`config.mk`:
```
export PLATFORM = asap7
export DESIGN_NAME = bpsk_tx_shaper
export DESIGN_NICKNAME = d
export VERILOG_FILES = /design/src/rtl/bpsk_tx_shaper_pkg.sv /design/src/rtl/bpsk_tx_shaper_interp.sv /design/src/rtl/bpsk_tx_shaper.sv
export SDC_FILE = /design/constraint.sdc
export NUM_CORES = 1
export LEC_CHECK = 0
export BUFFER_PORTS_ARGS = -buffer_cell BUFx3_ASAP7_75t_R
export CAP_MARGIN = 10
export CORE_MARGIN = 1
export CORE_UTILIZATION = 63
export CORNER = BC
export DETAILED_ROUTE_END_ITERATION = 8
export PLACE_DENSITY = 0.87
export SLEW_MARGIN = 30
export SYNTH_ARGS = -nofsm -noshare
export SYNTH_HDL_FRONTEND = slang
export SYNTH_SLANG_ARGS = --single-unit
export TNS_END_PERCENT = 1
```
`constraint.sdc`:
```
# times in ps, capacitances in fF
create_clock -name clk -period 490 [get_ports clk]
set_input_delay 122.5 -clock clk [delete_from_list [all_inputs] [get_ports clk]]
set_output_delay 122.5 -clock clk [all_outputs]
set_load 10 [all_outputs]
```
`src/rtl/bpsk_tx_shaper_pkg.sv`:
```
// Shared types and constants for the BPSK transmit shaper.
package tx_pkg;

  localparam int SAMPLE_W = 18;

  typedef enum logic [1:0] {
    ST_IDLE,
    ST_PREAMBLE,
    ST_DATA,
    ST_TAIL
  } tx_state_t;

  function automatic int clog2(input int value);
    int result;
    result = 0;
    while ((1 << result) < value) result++;
    return result;
  endfunction

endpackage

```
`src/rtl/bpsk_tx_shaper_interp.sv`:
```
// Linear-ramp interpolator between the previous and current symbol targets.
module tx_ramp_interp
  import tx_pkg::*;
#(
  parameter int SPS = 8
) (
  input  logic                       clk,
  input  logic                       resetn,
  input  logic                       i_sample_en,
  input  logic [clog2(SPS)-1:0]      i_phase,
  input  logic [SAMPLE_W-1:0]        i_prev,
  input  logic [SAMPLE_W-1:0]        i_cur,
  output logic [SAMPLE_W-1:0]        o_data
);

  localparam int PW     = clog2(SPS);
  localparam int PROD_W = SAMPLE_W + PW + 2;

  logic signed [SAMPLE_W-1:0] r_data;

  // Floor-shifted ramp; at the last phase step == SPS so the result is cur exactly.
  function automatic logic signed [SAMPLE_W-1:0] ramp_point(
    input logic signed [SAMPLE_W-1:0] prev,
    input logic signed [SAMPLE_W-1:0] cur,
    input logic        [PW-1:0]       phase
  );
    logic signed [SAMPLE_W:0]  diff;
    logic signed [PW+1:0]      step;
    logic signed [PROD_W-1:0]  prod;
    diff = (SAMPLE_W+1)'(cur) - (SAMPLE_W+1)'(prev);
    step = $signed((PW+2)'(phase) + (PW+2)'(1));
    prod = PROD_W'(diff) * PROD_W'(step);
    return SAMPLE_W'((prod >>> PW) + PROD_W'(prev));
  endfunction

  always_ff @(posedge clk or negedge resetn) begin
    if (!resetn) begin
      r_data <= '0;
    end else if (i_sample_en) begin
      r_data <= ramp_point($signed(i_prev), $signed(i_cur), i_phase);
    end
  end

  assign o_data = r_data;

endmodule

```
`src/rtl/bpsk_tx_shaper.sv`:
```
// BPSK transmit shaper: byte handshake, preamble/data/tail framing, NRZ mapping
// and linear-ramp upsampling to SPS samples per symbol.
module bpsk_tx_shaper
  import tx_pkg::*;
#(
  parameter int SPS          = 8,
  parameter int PREAMBLE_LEN = 16,
  parameter int AMP          = 65536
) (
  input  logic                clk,
  input  logic                resetn,
  input  logic                sample_en,
  input  logic [7:0]          byte_in,
  input  logic                byte_valid,
  output logic                byte_ready,
  output logic [SAMPLE_W-1:0] data_out,
  output logic                sym_strobe,
  output logic                busy
);

  localparam int                          PW         = clog2(SPS);
  localparam logic        [PW-1:0]        LAST_PHASE = PW'(SPS - 1);
  localparam logic        [7:0]           PRE_LAST   = 8'(PREAMBLE_LEN);
  localparam logic signed [SAMPLE_W-1:0]  POS_AMP    = SAMPLE_W'(AMP);
  localparam logic signed [SAMPLE_W-1:0]  NEG_AMP    = -POS_AMP;

  function automatic logic signed [SAMPLE_W-1:0] bit_target(input logic b);
    return b ? POS_AMP : NEG_AMP;
  endfunction

  tx_state_t                  r_state;
  logic [PW-1:0]              r_phase;
  logic signed [SAMPLE_W-1:0] r_prev;
  logic signed [SAMPLE_W-1:0] r_cur;
  logic [7:0]                 r_hold;
  logic                       r_full;
  logic [7:0]                 r_shift;
  logic [2:0]                 r_bit_cnt;
  logic [7:0]                 r_pre_cnt;
  logic                       r_strobe;

  logic                       w_boundary;
  logic                       w_accept;
  tx_state_t                  w_state_nxt;
  logic signed [SAMPLE_W-1:0] w_target;
  logic [7:0]                 w_pre_nxt;
  logic [2:0]                 w_bit_nxt;
  logic                       w_load;
  logic                       w_shift;

  assign w_boundary = sample_en && (r_phase == LAST_PHASE);
  assign w_accept   = byte_valid && !r_full;

  // Next-symbol decision; only consumed on a symbol boundary.
  always_comb begin
    w_state_nxt = r_state;
    w_target    = '0;
    w_pre_nxt   = r_pre_cnt;
    w_bit_nxt   = r_bit_cnt;
    w_load      = 1'b0;
    w_shift     = 1'b0;
    case (r_state)
      ST_IDLE: begin
        if (r_full) begin
          w_state_nxt = ST_PREAMBLE;
          w_target    = POS_AMP;
          w_pre_nxt   = 8'd1;
        end
      end
      ST_PREAMBLE: begin
        if (r_pre_cnt == PRE_LAST) begin
          w_state_nxt = ST_DATA;
          w_load      = 1'b1;
          w_target    = bit_target(r_hold[7]);
          w_bit_nxt   = 3'd0;
        end else begin
          w_pre_nxt = r_pre_cnt + 8'd1;
          w_target  = r_pre_cnt[0] ? NEG_AMP : POS_AMP;
        end
      end
      ST_DATA: begin
        if (r_bit_cnt == 3'd7) begin
          if (r_full) begin
            w_load    = 1'b1;
            w_target  = bit_target(r_hold[7]);
            w_bit_nxt = 3'd0;
          end else begin
            w_state_nxt = ST_TAIL;
          end
        end else begin
          w_shift   = 1'b1;
          w_target  = bit_target(r_shift[7]);
          w_bit_nxt = r_bit_cnt + 3'd1;
        end
      end
      ST_TAIL: begin
        w_state_nxt = ST_IDLE;
      end
      default: ;
    endcase
  end

  always_ff @(posedge clk or negedge resetn) begin
    if (!resetn) begin
      r_state   <= ST_IDLE;
      r_phase   <= '0;
      r_prev    <= '0;
      r_cur     <= '0;
      r_full    <= 1'b0;
      r_bit_cnt <= '0;
      r_pre_cnt <= '0;
      r_strobe  <= 1'b0;
    end else begin
      r_strobe <= w_boundary;
      if (sample_en) begin
        r_phase <= (r_phase == LAST_PHASE) ? '0 : r_phase + PW'(1);
      end
      if (w_boundary) begin
        r_state   <= w_state_nxt;
        r_prev    <= r_cur;
        r_cur     <= w_target;
        r_pre_cnt <= w_pre_nxt;
        r_bit_cnt <= w_bit_nxt;
      end
      // A load frees the holding register; an accept can only happen while it is empty.
      if (w_boundary && w_load) begin
        r_full <= 1'b0;
      end else if (w_accept) begin
        r_full <= 1'b1;
      end
    end
  end

  always_ff @(posedge clk) begin
    if (w_accept) begin
      r_hold <= byte_in;
    end
    if (w_boundary) begin
      if (w_load) begin
        r_shift <= {r_hold[6:0], 1'b0};
      end else if (w_shift) begin
        r_shift <= {r_shift[6:0], 1'b0};
      end
    end
  end

  tx_ramp_interp #(
    .SPS (SPS)
  ) u_interp (
    .clk         (clk),
    .resetn      (resetn),
    .i_sample_en (sample_en),
    .i_phase     (r_phase),
    .i_prev      (r_prev),
    .i_cur       (r_cur),
    .o_data      (data_out)
  );

  assign byte_ready = !r_full;
  assign sym_strobe = r_strobe;
  assign busy       = (r_state != ST_IDLE);

endmodule
```
======== Yosys cells after proc, flatten, opt, wreduce, memory -nomap -nowiden ========
Cells that the tools add are included.
cells by class
  multipliers ............................. 1
  add/subtract/negate cells ............... 6
  muxes and demuxes ....................... 31
  shift operators ......................... 0
  eq/ne operators ......................... 12
  divide/modulo/power cells ............... 0
  bitwise operators ....................... 0
  magnitude comparators ................... 0
  reductions and logical operators ........ 14
operators by type and width
  kind                 number
  $mux 18              6
  $pmux 18 s3          1
  $mux 8               4
  $mul 19x5->21        1
  $sub 18x18->19       1
  $add 18x18->18       1
  $mux 17              1
  $pmux 8 s2           1
  $mux 3               4
  $ne 2x2->1 const B   5
  $reduce_bool 2->1    5
  $add 8x1->8 const B  1
  $eq 8x5->1 const B   1
  $mux 2               4
  $pmux 2 s4           1
  $reduce_and 4->1     2
  $mux 1               7
  $add 3x1->3 const B  2
  $eq 3x3->1 const B   2
  $pmux 3 s2           1
  $reduce_and 5->1     1
  $add 3x1->4 const B  1
  $eq 2x2->1 const B   2
  $logic_and 1x1->1    3
  other kinds (6)      6
storage, ports and cells
  RAM bits ................................ 0
  memory bits (read-only) ................. 0
  output and inout bits ................... 21
  memories kept ........................... 0
  bits in latches ......................... 0
  logic and storage cells ................. 75
  flip-flop bits (word level) ............. 87

======== Longest topological paths before layout ========
Gate-level depths: netlist (run 1).
  depth in word-level cells ............... 5
  mapped depth ............................ 10

======== Hierarchy ========
From an unflattened synthesis (run 1), not the netlist that was laid out.
second synthesis, totals
  cell total of the unflattened synthesis .. 774
  area, all modules ....................... 97.147 µm²
modules (own cells, without submodules)
  module          sequential area each (µm²)  cells an instance  instances  area an instance (µm²)
  tx_ramp_interp  6.823                       586                1          70.276
  bpsk_tx_shaper  12.714                      188                1          26.871

======== Least setup slack after synthesis (run 1) ========
No wires, ideal clock.
  path kind ............................... in2reg
  start ................................... in sample_en
  end ..................................... reg r_pre_cnt[7]
  buffers on the path ..................... 1
  path slack .............................. 166.3 ps
  arrival time ............................ 309.1 ps
  required time ........................... 475.4 ps
  cell stages on the path ................. 8
  library setup time ...................... 14.6 ps
  cells stage by stage .................... BUFx2 > INVx2 > OR4x1 > AO21x2 > OR4x1 > OR3x1 > XOR2x2 > AND2x4
on the way
  cells in the longest elaborated chain, start to end .. 2
ends and longest elaborated chain
  item                               line                   text
  start: declaration                 bpsk_tx_shaper.sv:12   input logic sample_en,
  $logic_and 1x1->1                  bpsk_tx_shaper.sv:51   assign w_boundary = sample_en && (r_phase == LAST_PHASE);
  $reduce_and 4->1 (no source line)  --
  end signal: assignment             bpsk_tx_shaper.sv:122  r_pre_cnt <= w_pre_nxt;
  end: declaration                   bpsk_tx_shaper.sv:39   logic [7:0] r_pre_cnt;
No other way between the ends.
A chain may end at the register's enable or synchronous reset.

======== Worst setup path after layout (run 1) ========
  start ................................... reg r_prev[16]
  end ..................................... reg u_interp.r_data[17], in the netlist u_interp.o_data[17]
on the way
  cells in the longest elaborated chain, start to end .. 3
ends and longest elaborated chain
  item                      line                         text
  start: declaration        bpsk_tx_shaper.sv:33         logic signed [SAMPLE_W-1:0] r_prev;
  start signal: assignment  bpsk_tx_shaper.sv:120        r_prev <= r_cur;
  $sub 18x18->19            bpsk_tx_shaper_interp.sv:30  diff = (SAMPLE_W+1)'(cur) - (SAMPLE_W+1)'(prev);
  $mul 19x5->21             bpsk_tx_shaper_interp.sv:32  prod = PROD_W'(diff) * PROD_W'(step);
  $add 18x18->18 *          bpsk_tx_shaper_interp.sv:33  return SAMPLE_W'((prod >>> PW) + PROD_W'(prev));
  end signal: assignment    bpsk_tx_shaper_interp.sv:40  r_data <= ramp_point($signed(i_prev), $signed(i_cur), i_phase);
  end: declaration          bpsk_tx_shaper_interp.sv:19  logic signed [SAMPLE_W-1:0] r_data;
Mark *: on every way between the ends. The rest lies on a longest branch, timed or not.

==> results of run 1 <==
-- cells in the final DEF (no fill, tap or decap), drive strengths merged, types with 11 or more instances in the layout --
| cell type | synthesis | final |
|---|---|---|
| INV | 34 | 36 |
| AO21 | 23 | 23 |
| AND3 | 13 | 13 |
| TIELO | 1 | 13 |
| TIEHI | 1 | 27 |
| OA211 | 11 | 11 |
| OR3 | 17 | 17 |
| OA21 | 21 | 21 |
| DFFASRHQN | 27 | 27 |
| DFFHQN | 15 | 15 |
| NAND2 | 22 | 22 |
| AND2 | 16 | 16 |
| BUF | 24 | 25 |
-- critical path, stage by stage (launching register included) --
cell and delay [ps]:
DFFASRHQNx1 53, INVx1 18, AND2x2 18, FAx1 142, INVx1 41, AND2x2 24, OA21x2 16, OR4x1 15
AND4x1 27, XOR2x2 26, AO21x1 13
-- per-layer routing --
| metal | global-route usage (%) | vias up | part of all wire [%] |
|---|---|---|---|
| M6 | 0 | 0 | 0 |
| M5 | 2.838 | 0 | 4.3 |
| M2 | 19.08 | 1339 | 37 |
| M3 | 15.90 | 161 | 49 |
| M4 | 2.492 | 29 | 9.6 |
| M7 | 0 | - | 0 |
| M1 | - | 988 | - |
-- cells by family after synthesis --
| group | count (synthesis) |
|---|---|
| other cells | 2 |
| fa+ha+maj | 1 |
| flops | 42 |
| xor+xnor | 9 |
| compound gates | 76 |
| buf+inv | 58 |
| simple gates | 93 |
-- worst paths after layout --
kind / start / to / cells past startpoint
max: r_prev[16] / u_interp.o_data[17] / 10
min: r_shift[1] / r_shift[1] / 1
max reg2reg: r_prev[16] / u_interp.o_data[17] / 10
min reg2reg: r_shift[1] / r_shift[1] / 1
max in group asynchronous: resetn / r_prev[16] / 1
min in group asynchronous: resetn / r_full / 1
-- sequential cells by signal (all words and copies together), names as in the netlist, 2 cells and up --
| name | flops |
|---|---|
| r_state | 2 |
| r_cur | 2 |
| r_bit_cnt | 3 |
| r_phase | 3 |
| u_interp.o_data | 5 |
| r_hold | 8 |
| r_pre_cnt | 8 |
| r_shift | 7 |
| r_prev | 2 |
-- cell type report --
cell class / count / share of cell area, %
inverters: 34 / 3.882
well taps: 54 / 3.919
clock inverters: 2 / 0.2903
clock buffers: 6 / 1.197
multi-input cells: 179 / 45.86
tie cells: 40 / 4.354
flip-flops and latches: 42 / 36.36
repair buffers: 19 / 4.136
-- stage by stage --
stage	hold slack, ps	power [W]	utilization [%]	instances	instance area, sq um
finish	35.49	0.0007987	72.91	376	40.18
global route	36.54	0.0008226	72.91	376	40.18
CTS	35.65	0.0007963	72.91	376	40.18
detailed placement	34.93	0.0007372	71.83	368	39.58
global placement	34.64	0.0007319	71.83	368	39.58
floorplan	34.02	0.0006962	-	319	38.30
-- power by group through the flow --
stage	Clock [W]	Combinational [W]	Sequential (W)
after floorplan	0	0.000459	0.000238
final	0.0000618	0.000480	0.000256
after detailed placement	0	0.000477	0.000260
after global placement	0	0.000472	0.000260
after CTS	0.0000626	0.000478	0.000256
after global routing	0.0000662	0.000496	0.000260
==> summary.txt, run 1 <==
Run status
  – Status: finished, final reports clean

Synthesis
  – Post-synthesis compound-gate area fraction: around 22%
  – #FFs+latches synth: 42
  – Syn Area/Cell: 0.1304 sq um
  – Register area share after synthesis: between 30% and 40%
  – Most common flop cell mapped by yosys: DFFASRHQNx1
  – Xor and xnor area share after synthesis: 3.940%
  – Simple-gate area share of the yosys netlist: 23.36%
  – Yosys cell types: 39
  – FFs w/ async S/R, synth: 64.29%
  – Mapped Area: 36.64 sq um
  – Largest family of logic cells by synthesized area: simple AND/OR/NAND/NOR gates
  – Area share of the largest cell type after synthesis: approximately 28%
  – Mapped Cells: 281
  – Synth cell count leaders: INVx1 (31), DFFASRHQNx1 (27), NAND2x1 (22)
  – Synth top area cells: DFFASRHQNx1 (28%), DFFHQNx1 (12%), OA21x2 (5.8%)
  – Synth warnings: 1
  – Top-count cell post-synth: INVx1
  – Post-synth top area cell: DFFASRHQNx1
  – Post-synthesis adder-cell area fraction: 0.5571%

Clock tree
  – H-tree depth: 2
  – Post CTS Setup Buffer Count: 0
  – Clock root cell: BUFx2
  – Sink Count: between 40 and 50
  – PostCTS Resize Cnt: 0
  – CTS clk-pin slew, worst paths: 27 ps
  – CTS tree: done
  – CTS Buffer Depth: 2
  – TritonCTS Buffers: 5
  – Hold_buf cts: 0
  – Clock latency on the worst-skew pair: 40 ps

Timing
  – Slew Limit Headroom: 34.59%
  – Peak Freq: 2.461 GHz
  – Worst-margin pin slew: 209.3 ps
  – Slew Limit Fails: 0
  – PnR worst setup slack: ~84 ps
  – Setup TNS: 0 ps
  – Period utilization: 82.94%
  – Final min period: between 400 and 500 ps
  – Final setup viols: 0
  – Hold Fails Final Rpt: 0
  – Clock Skews: 3.761 ps
  – RSZ-0062 raised after global routing: false

Pwr
  – Sw frac: 43.09%
  – Psw: 0.0003441 W
  – Combinational power share: 60.1%
  – PD cells: between 15000 and 20000 nW/um^2
  – Share of power burned in registers: roughly 32%
  – Worst IR Drop VDD: around 4.3 mV
  – Int Power: 0.0004546 W
  – Leak Pwr: 22.00 nW
  – Clock power share: under 10%

Layout
  – Fillers: 296
  – Area of the multi-input gates: 18.43 sq um
  – N_diodes: 0
  – # nets final: 334
  – Share of post-route cells with drive strength above 1: 29.81%
  – Total area of sequential cells: 14.61 sq um
  – P&R area growth vs syn: 9.668%

Drt
  – First drt pass iteration count: 3
  – M3 Wirelength: between 200 and 300 um
  – Initial DRC count: 49
  – DRT M2 WL: 214 um
  – Post-DRT Antenna Nets: 0
  – DRC: 0
  – Via Count: 2517
  – Routed WL: 582 um
  – WL/cell: around 1.5 um
  – WL M4: 56 um
  – Vias per inst: 6.694

Critical path
  – Required time of the critical path: a little over 500 ps
  – Worst EP arrival: 434 ps
  – Peak fanout along the critical path: 13
  – R2R Setup Slk: 84 ps
  – CP Class: reg2reg
  – Crit path capture type: flip-flop
  – CP startpoint kind: flip-flop

Floorplanning
  – Core ar.: 55.11 sq um
  – Row count: 27
  – Die ar.: around 90 sq um
  – Die width: about 9.6 um
  – I/O pin total: 33
  – Initial Utilization: 66.48%
  – Die Y: 9.626 um

GRT
  – Largest net degree at the start of global routing: 28
  – GRT Total Usage: 8.210%
  – First-pass GRT wire length: 975 um
  – Grt total ovfl: 0
  – Vias in the first global route: 2222

Placed design
  – PortBufs: 19
  – DPL Wire Length: 437.8 um
  – Worst slack at placement: 87.73 ps
  – GP Congestion: 0.5273

Min path
  – Class of the worst hold path: reg2reg

Flow run
  – Max Cap Viol: 0
Power figures use the tool's default switching activity.
==> inputs of run 2 (changes only) <==
--- a/config.mk
+++ b/config.mk
@@ -5,13 +5,14 @@
 export SDC_FILE = /design/constraint.sdc
 export NUM_CORES = 1
 export LEC_CHECK = 0
+export ABC_AREA = 1
 export BUFFER_PORTS_ARGS = -buffer_cell BUFx3_ASAP7_75t_R
 export CAP_MARGIN = 10
 export CORE_MARGIN = 1
-export CORE_UTILIZATION = 63
+export CORE_UTILIZATION = 59
 export CORNER = BC
 export DETAILED_ROUTE_END_ITERATION = 8
-export PLACE_DENSITY = 0.87
+export PLACE_DENSITY = 0.82
 export SLEW_MARGIN = 30
 export SYNTH_ARGS = -nofsm -noshare
 export SYNTH_HDL_FRONTEND = slang
==> constraint.sdc (replaced) <==
# times in ps, capacitances in fF
create_clock -name clk -period 420 [get_ports clk]
set_input_delay 105 -clock clk [delete_from_list [all_inputs] [get_ports clk]]
set_output_delay 105 -clock clk [all_outputs]
set_load 10 [all_outputs]
==> run 2 against run 1 <==
  * First-iteration DRC count decreased by 29%
  * Utilization decreased by 5.1 points
  * Maximum frequency increased by 8.3%
  * Synthesized cell count increased by 4.6%
  * Critical endpoint is now u_interp.o_data[16]
  * Largest power group unchanged
==> summary.txt, run 2 <==
Synthesis
  – Synth warnings: 1 (unchanged)
  – Post-synth top area cell: DFFASRHQNx1 (unchanged)
  – Area share of the largest cell type after synthesis: 26.49% (was 27.93%)
  – Synth top area cells: DFFASRHQNx1 (26%), DFFHQNx1 (11%), NOR2x1 (7.9%) (was DFFASRHQNx1 (28%), DFFHQNx1 (12%), OA21x2 (5.8%))
  – Mapped Area: 38.64 sq um (was 36.64 sq um)
  – Synth cell count leaders: INVx1 (38), NOR2x1 (35), AO21x1 (34) (was INVx1 (31), DFFASRHQNx1 (27), NAND2x1 (22))
  – Top-count cell post-synth: INVx1 (unchanged)
  – Syn Area/Cell: 0.1314 sq um (was 0.1304 sq um)
  – Yosys cell types: 39 (unchanged)
  – Most common flop cell mapped by yosys: DFFASRHQNx1 (unchanged)
  – FFs w/ async S/R, synth: 64.29% (unchanged)
  – Register area share after synthesis: 37.81% (was 39.87%)
  – Mapped Cells: 294 (was 281)
  – #FFs+latches synth: 42 (unchanged)

Placed design
  – GP Congestion: 0.5593 (was 0.5273)
  – Placed inst area: 41.77 sq um (was 39.58 sq um)
  – Worst slack at placement: 48.11 ps (was 87.73 ps)
  – PortBufs: 19 (unchanged)
  – DPL Wire Length: 430.6 um (was 437.8 um)

Timing
  – Slew Limit Headroom: 51.94% (was 34.59%)
  – RSZ-0062 raised after global routing: false (unchanged)
  – Setup TNS: 0 ps (unchanged)
  – Final setup viols: 0 (unchanged)
  – Final min period: 375.3 ps (was 406.4 ps)
  – Period utilization: 89.36% (was 82.94%)
  – Hold Fails Final Rpt: 0 (unchanged)
  – Peak Freq: 2.664 GHz (was 2.461 GHz)
  – PnR worst setup slack: 44.67 ps (was 83.59 ps)
  – Clock Skews: 4.235 ps (was 3.761 ps)
  – Slew Limit Fails: 0 (unchanged)
  – Worst-margin pin slew: 153.8 ps (was 209.3 ps)

Drt
  – Post-DRT Antenna Nets: 0 (unchanged)
  – M3 Wirelength: 258 um (was 285 um)
  – WL/cell: 1.390 um (was 1.548 um)
  – WL M4: 45 um (was 56 um)
  – DRT M2 WL: 229 um (was 214 um)
  – Vias per inst: 5.977 (was 6.694)
  – DRC: 0 (unchanged)
  – Via Count: 2361 (was 2517)
  – Routed WL: 549 um (was 582 um)
  – First drt pass iteration count: 3 (unchanged)
  – Initial DRC count: 35 (was 49)

Floorplanning
  – I/O pin total: 33 (unchanged)
  – Die Y: 10.09 um (was 9.626 um)
  – Core ar.: 63.00 sq um (was 55.11 sq um)
  – Initial Utilization: 61.33% (was 66.48%)
  – Die ar.: 101.8 sq um (was 92.66 sq um)
  – Die width: 10.09 um (was 9.626 um)
  – Row count: 29 (was 27)

Critical path
  – Crit path max-delay cell type: FAx1 (unchanged)
  – Crit path largest cell delay: 112 ps (was 142 ps)
  – Crit path cell chain: NOR2x1, FAx1, INVx1, NOR2x1, AOI21x1, OAI21x1, AOI21x1, AOI21x1, NAND2x1, XNOR2x1, AO21x2 (was INVx1, AND2x2, FAx1, INVx1, AND2x2, OA21x2, OR4x1, AND4x1, XOR2x2, AO21x1)
  – Peak fanout along the critical path: 5 (was 13)
  – Required time of the critical path: 451 ps (was 517 ps)
  – Crit path capture type: flip-flop (unchanged)
  – Most frequent CP cell: AOI21x1
  – Worst EP arrival: 406 ps (was 434 ps)
  – CP startpoint kind: flip-flop (unchanged)
  – CP Class: reg2reg (unchanged)

GRT
  – Vias in the first global route: 2209 (was 2222)
  – GRT Total Usage: 7.134% (was 8.210%)
  – Grt total ovfl: 0 (unchanged)
  – Largest net degree at the start of global routing: 28 (unchanged)
  – First-pass GRT wire length: 949 um (was 975 um)

Clock tree
  – H-tree depth: 2 (unchanged)
  – CTS Buffer Depth: 2 (unchanged)
  – CTS tree: done (unchanged)
  – Post CTS Setup Buffer Count: 0 (unchanged)
  – Clock latency on the worst-skew pair: 41 ps (was 40 ps)
  – CTS clk-pin slew, worst paths: 29 ps (was 27 ps)
  – Clock root cell: BUFx2 (unchanged)
  – Hold_buf cts: 0 (unchanged)
  – Sink Count: 42 (unchanged)
  – PostCTS Resize Cnt: 0 (unchanged)
  – TritonCTS Buffers: 5 (unchanged)

Layout
  – Most frequent cells in the layout: INVx1 (38), NOR2x1 (35), AO21x1 (34) (was INVx1 (32), DFFASRHQNx1 (27), TIEHIx1 (27))
  – # nets final: 349 (was 334)
  – Final Cell Area: 42.70 sq um (was 40.18 sq um)
  – N_diodes: 0 (unchanged)
  – Commonest non-fill, non-tap cell in the layout: INVx1 (unchanged)
  – P&R area growth vs syn: 10.53% (was 9.668%)
  – Share of post-route cells with drive strength above 1: 20.18% (was 29.81%)
  – Largest registers: r_hold x8, r_pre_cnt x8, r_shift x7 (unchanged)

Flow run
  – Max Cap Viol: 0 (unchanged)

Pwr
  – Leak Pwr: 24.29 nW (was 22.00 nW)
  – Tot Pwr: 0.0008052 W (was 0.0007987 W)
  – PD cells: 18850 nW/um^2 (was 19880 nW/um^2)
  – Worst IR Drop VDD: 4.728 mV (was 4.313 mV)

Min path
  – Class of the worst hold path: reg2reg (unchanged)

Run status
  – Status: finished, final reports clean (unchanged)
==> run 2: cell types whose count changed after synthesis, sizes merged, moves of 6 or more <==
cell | previous run | this run
AND2 | 16 | 6
AOI21 | 6 | 15
OR3 | 17 | 0
NOR2 | 5 | 38
OA21 | 21 | 5
AO21 | 23 | 35
AND3 | 13 | 7
XOR2 | 6 | 12
OAI21 | 5 | 15
INV | 34 | 41
OA211 | 11 | 1
==> run 2: logic make-up after synthesis <==
logic type                 count (synthesis)  synth area share [%]
and+or+nand+nor                           94                 24.53
AOI/OAI and AO/OA                         76                 20.53
buffers and inverters                     63                 9.623
DFF                                       42                 37.81
xor gates and xnor gates                  16                 6.755
other                                      2                0.2264
adders and majority gates                  1                0.5283
==> run 2: final timing paths <==
path,end,depth (start not counted),start,slack (ps)
setup / recovery,u_interp.o_data[16],11,r_prev[16],45
hold / removal,r_cur[17],1,r_cur[17],40
setup reg to reg,u_interp.o_data[16],11,r_prev[16],45
hold reg to reg,r_cur[17],1,r_cur[17],40
max in group asynchronous,sym_strobe,1,resetn,336
min in group asynchronous,r_pre_cnt[5],1,resetn,63
==> run 2: stage by stage <==
step	utilization, %	cells	hold slack [ps]
after global placement	66.30	387	39.00
after global routing	67.79	395	40.49
after floorplan	-	332	37.19
after detailed placement	66.30	387	39.18
after CTS	67.79	395	40.01
final	67.79	395	39.90
==> run 2: power by group <==
part | leakage, nW | switching [W] | internal, W
Sequential | 4.97 | 0.0000369 | 0.000173
Clock | 0.756 | 0.0000519 | 0.0000501
Combinational | 18.6 | 0.000289 | 0.000205
Total | 24.3 | 0.000377 | 0.000428
==> run 2: layer usage <==
metal  GRT usage [%]  vias to the layer above  part of all wire [%]
M1                 -                      971                     -
M2             16.52                     1282                    42
M3             13.63                       89                    47
M4             2.717                       19                   8.2
M5             2.156                        0                   2.9
M6                 0                        0                     0
M7                 0                        -                     0
==> run 2: final cells by class <==
type / count / area (sq um)
well taps: 58 / 1.691
clock inverters: 2 / 0.1312
multi-input cells: 187 / 20.22
fillers: 374 / 20.30
repair buffers: 19 / 1.662
clock buffers: 6 / 0.8019
tie cells: 40 / 1.750
inverters: 41 / 1.837
flip-flops and latches: 42 / 14.61
==> run 2: worst max-delay path, delay by kind of cell (launching register included) <==
family | cells | cell delay [ps]
and+or+nand+nor | 3 | 53
adders and majority gates | 1 | 112
buffers and inverters | 1 | 39
xor gates and xnor gates | 1 | 17
DFF | 1 | 65
AOI/OAI and AO/OA | 5 | 79
==> inputs of run 3 (changes only) <==
--- a/config.mk
+++ b/config.mk
@@ -11,6 +11,7 @@
 export CORE_MARGIN = 1
 export CORE_UTILIZATION = 59
 export CORNER = BC
+export CTS_CLUSTER_SIZE = 20
 export DETAILED_ROUTE_END_ITERATION = 8
 export PLACE_DENSITY = 0.82
 export SLEW_MARGIN = 30
==> constraint.sdc (replaced) <==
# times in ps, capacitances in fF
create_clock -name clk -period 370 [get_ports clk]
set_input_delay 74 -clock clk [delete_from_list [all_inputs] [get_ports clk]]
set_output_delay 74 -clock clk [all_outputs]
set_load 10 [all_outputs]
==> run 3 against run 2 <==
  * Clock skew grew 1.1 ps
  * Total power increased by 15%
  * Hold slack lost 6.7 ps
  * Critical path depth is 2 higher
  * Routed wire length is 1.5% lower
  * Largest power group unchanged
  * Critical endpoint unchanged
  * Largest cell class unchanged
  * Critical path type unchanged
  * Sequential share of layout area is 0.31 points lower
==> summary.txt, run 3 (synthesis gave the netlist of run 2 again) <==
Layout
  – Most frequent cells in the layout: INVx1 (38), NOR2x1 (35), AO21x1 (34) (unchanged)
  – Share of post-route cells with drive strength above 1: 21.11% (was 20.18%)
  – # nets final: 353 (was 349)
  – Fillers: 344 (was 374)
  – N_diodes: 0 (unchanged)
  – Non-Filler Instances: 399 (was 395)
  – P&R area growth vs syn: 11.55% (was 10.53%)
  – Largest registers: r_hold x8, r_pre_cnt x8, r_shift x7 (unchanged)
  – Total area of sequential cells: 14.61 sq um (unchanged)
  – Commonest non-fill, non-tap cell in the layout: INVx1 (unchanged)
  – Area of the multi-input gates: 20.22 sq um (unchanged)

Critical path
  – R2R Setup Slk: 70 ps (was 45 ps)
  – CP Class: reg2reg (unchanged)
  – CP endpoint: u_interp.o_data[16] (unchanged)
  – CP startpoint kind: flip-flop (unchanged)
  – R2r worst-path depth: 13 (was 11)
  – Worst reg2reg endpoint: u_interp.o_data[16] (unchanged)
  – Worst EP arrival: 329 ps (was 406 ps)
  – Required time of the critical path: 399 ps (was 451 ps)
  – Worst r2r src: r_cur[16] (was r_prev[16])
  – Crit path capture type: flip-flop (unchanged)
  – Peak fanout along the critical path: 4 (was 5)
  – Critical path origin: r_cur[16] (was r_prev[16])

Drt
  – First drt pass iteration count: 3 (unchanged)
  – DRC: 0 (unchanged)
  – Vias per inst: 6.000 (was 5.977)
  – DRT M2 WL: 210 um (was 229 um)
  – WL M4: 50 um (was 45 um)
  – Via Count: 2394 (was 2361)
  – Post-DRT Antenna Nets: 0 (unchanged)
  – Initial DRC count: 36 (was 35)
  – Routed WL: 541 um (was 549 um)
  – M3 Wirelength: 267 um (was 258 um)
  – WL/cell: 1.356 um (was 1.390 um)

Placed design
  – PortBufs: 19 (unchanged)
  – Placed Cells incl. Taps: 389 (was 387)
  – GP Congestion: 0.5404 (was 0.5593)
  – DPL Wire Length: 429.1 um (was 430.6 um)

Clock tree
  – Sink Count: 42 (unchanged)
  – CTS Buffer Depth: 2 (unchanged)
  – CTS tree: done (unchanged)
  – Clock root cell: BUFx2 (unchanged)
  – TritonCTS Buffers: 5 (unchanged)
  – PostCTS Resize Cnt: 0 (unchanged)
  – H-tree depth: 2 (unchanged)
  – CTS clk-pin slew, worst paths: 31 ps (was 29 ps)
  – Clock latency on the worst-skew pair: 42 ps (was 41 ps)

Timing
  – RSZ-0062 raised after global routing: false (unchanged)
  – Final setup viols: 0 (unchanged)
  – Slew Limit Fails: 0 (unchanged)
  – Final min period: 300.1 ps (was 375.3 ps)
  – WHS: 33.15 ps (was 39.90 ps)
  – Period utilization: 81.12% (was 89.36%)
  – Slew Limit Headroom: 62.67% (was 51.94%)
  – Worst-margin pin slew: 119.5 ps (was 153.8 ps)
  – Setup TNS: 0 ps (unchanged)
  – Clock Skews: 5.379 ps (was 4.235 ps)
  – Peak Freq: 3.332 GHz (was 2.664 GHz)
  – Hold Fails Final Rpt: 0 (unchanged)

Pwr
  – Combinational power share: 62.0% (was 61.3%)
  – Tot Pwr: 0.0009286 W (was 0.0008052 W)
  – PD cells: 21550 nW/um^2 (was 18850 nW/um^2)
  – Clock power share: 12.9% (was 12.7%)
  – Int Power: 0.0004979 W (was 0.0004277 W)
  – Sw frac: 46.38% (was 46.88%)
  – Leak Pwr: 24.62 nW (was 24.29 nW)
  – Psw: 0.0004307 W (was 0.0003774 W)
  – Worst IR Drop VDD: 5.207 mV (was 4.728 mV)
  – Share of power burned in registers: 25.1% (was 26.1%)

GRT
  – GRT Total Usage: 7.250% (was 7.134%)
  – Vias in the first global route: 2279 (was 2209)
  – First-pass GRT wire length: 966 um (was 949 um)
  – Grt total ovfl: 0 (unchanged)
  – Largest net degree at the start of global routing: 28 (unchanged)

Floorplanning
  – Die ar.: 101.8 sq um (unchanged)
  – Die Y: 10.09 um (unchanged)
  – I/O pin total: 33 (unchanged)
  – Die width: 10.09 um (unchanged)
  – Initial Utilization: 61.33% (unchanged)
  – Core ar.: 63.00 sq um (unchanged)
  – Row count: 29 (unchanged)

Flow run
  – Max Cap Viol: 0 (unchanged)

Min path
  – Class of the worst hold path: in2async (was reg2reg)

Run status
  – Status: finished, final reports clean (unchanged)
==> run 3: cell count changes in the layout (fill, tap and decap cells not counted) <==
cell and delta:
BUFx3 +4, INVx2 -1, INVx5 +1
==> run 3: metrics by stage <==
| step | worst slack, ps | cell area, sq um | util [%] |
|---|---|---|---|
| global route | 55.78 | 43.10 | 68.41 |
| detailed placement | 4.238 | 41.95 | 66.58 |
| floorplan | 83.11 | 40.30 | - |
| global placement | 13.46 | 41.95 | 66.58 |
| finish | 69.87 | 43.10 | 68.41 |
| CTS | 69.99 | 43.10 | 68.41 |
==> run 3: worst min-delay path by stage <==
stage / from / to / cells past startpoint
global route: resetn / r_pre_cnt[5] / 1
CTS: resetn / r_pre_cnt[2] / 1
global placement: r_shift[2] / r_shift[2] / 1
detailed placement: r_shift[2] / r_shift[2] / 1
finish: resetn / r_pre_cnt[5] / 1
floorplan: r_shift[2] / r_shift[2] / 1
==> run 3: worst max-delay path, stage by stage (launching register included) <==
cell and delay [ps]:
DFFASRHQNx1 54, INVx1 15, NOR2x1 13, FAx1 46, BUFx3 22, INVx1 14, NOR2x1 16, AOI21x1 17
OAI21x1 16, AOI21x1 16, AOI21x1 13, NAND2x1 13, XNOR2x1 17, AO21x2 15
==> run 3: layout make-up <==
| class | instances | share of cell area, % |
|---|---|---|
| Multi-Input combinational cell | 187 | 46.92 |
| Timing Repair Buffer | 23 | 4.668 |
| Inverter | 41 | 4.263 |
| Clock buffer | 6 | 1.861 |
| Tap cell | 58 | 3.924 |
| Clock inverter | 2 | 0.4060 |
| Sequential cell | 42 | 33.90 |
| Tie cell | 40 | 4.060 |
==> run 3: repair_timing <==
item	4_1_cts	5_1_grt
endpoints found under the setup margin	1	0
hold buffers	0	0
endpoints found under the hold margin	0	0
setup buffers	2	0
==> run 3: power by group through the flow <==
stage	clock, W	sequential [W]	combinational [W]
after global placement	0	0.000239	0.000561
after detailed placement	0	0.000239	0.000568
after global routing	0.000126	0.000235	0.000601
after CTS	0.000122	0.000233	0.000578
after floorplan	0	0.000222	0.000549
final	0.000120	0.000233	0.000576
==> run 3: routing by layer <==
metal	track usage, %	part of all wire (%)
M2	15.97	39
M3	14.82	49
M4	2.717	9.2
M5	1.860	2.4
M6	0	0
M7	0	0
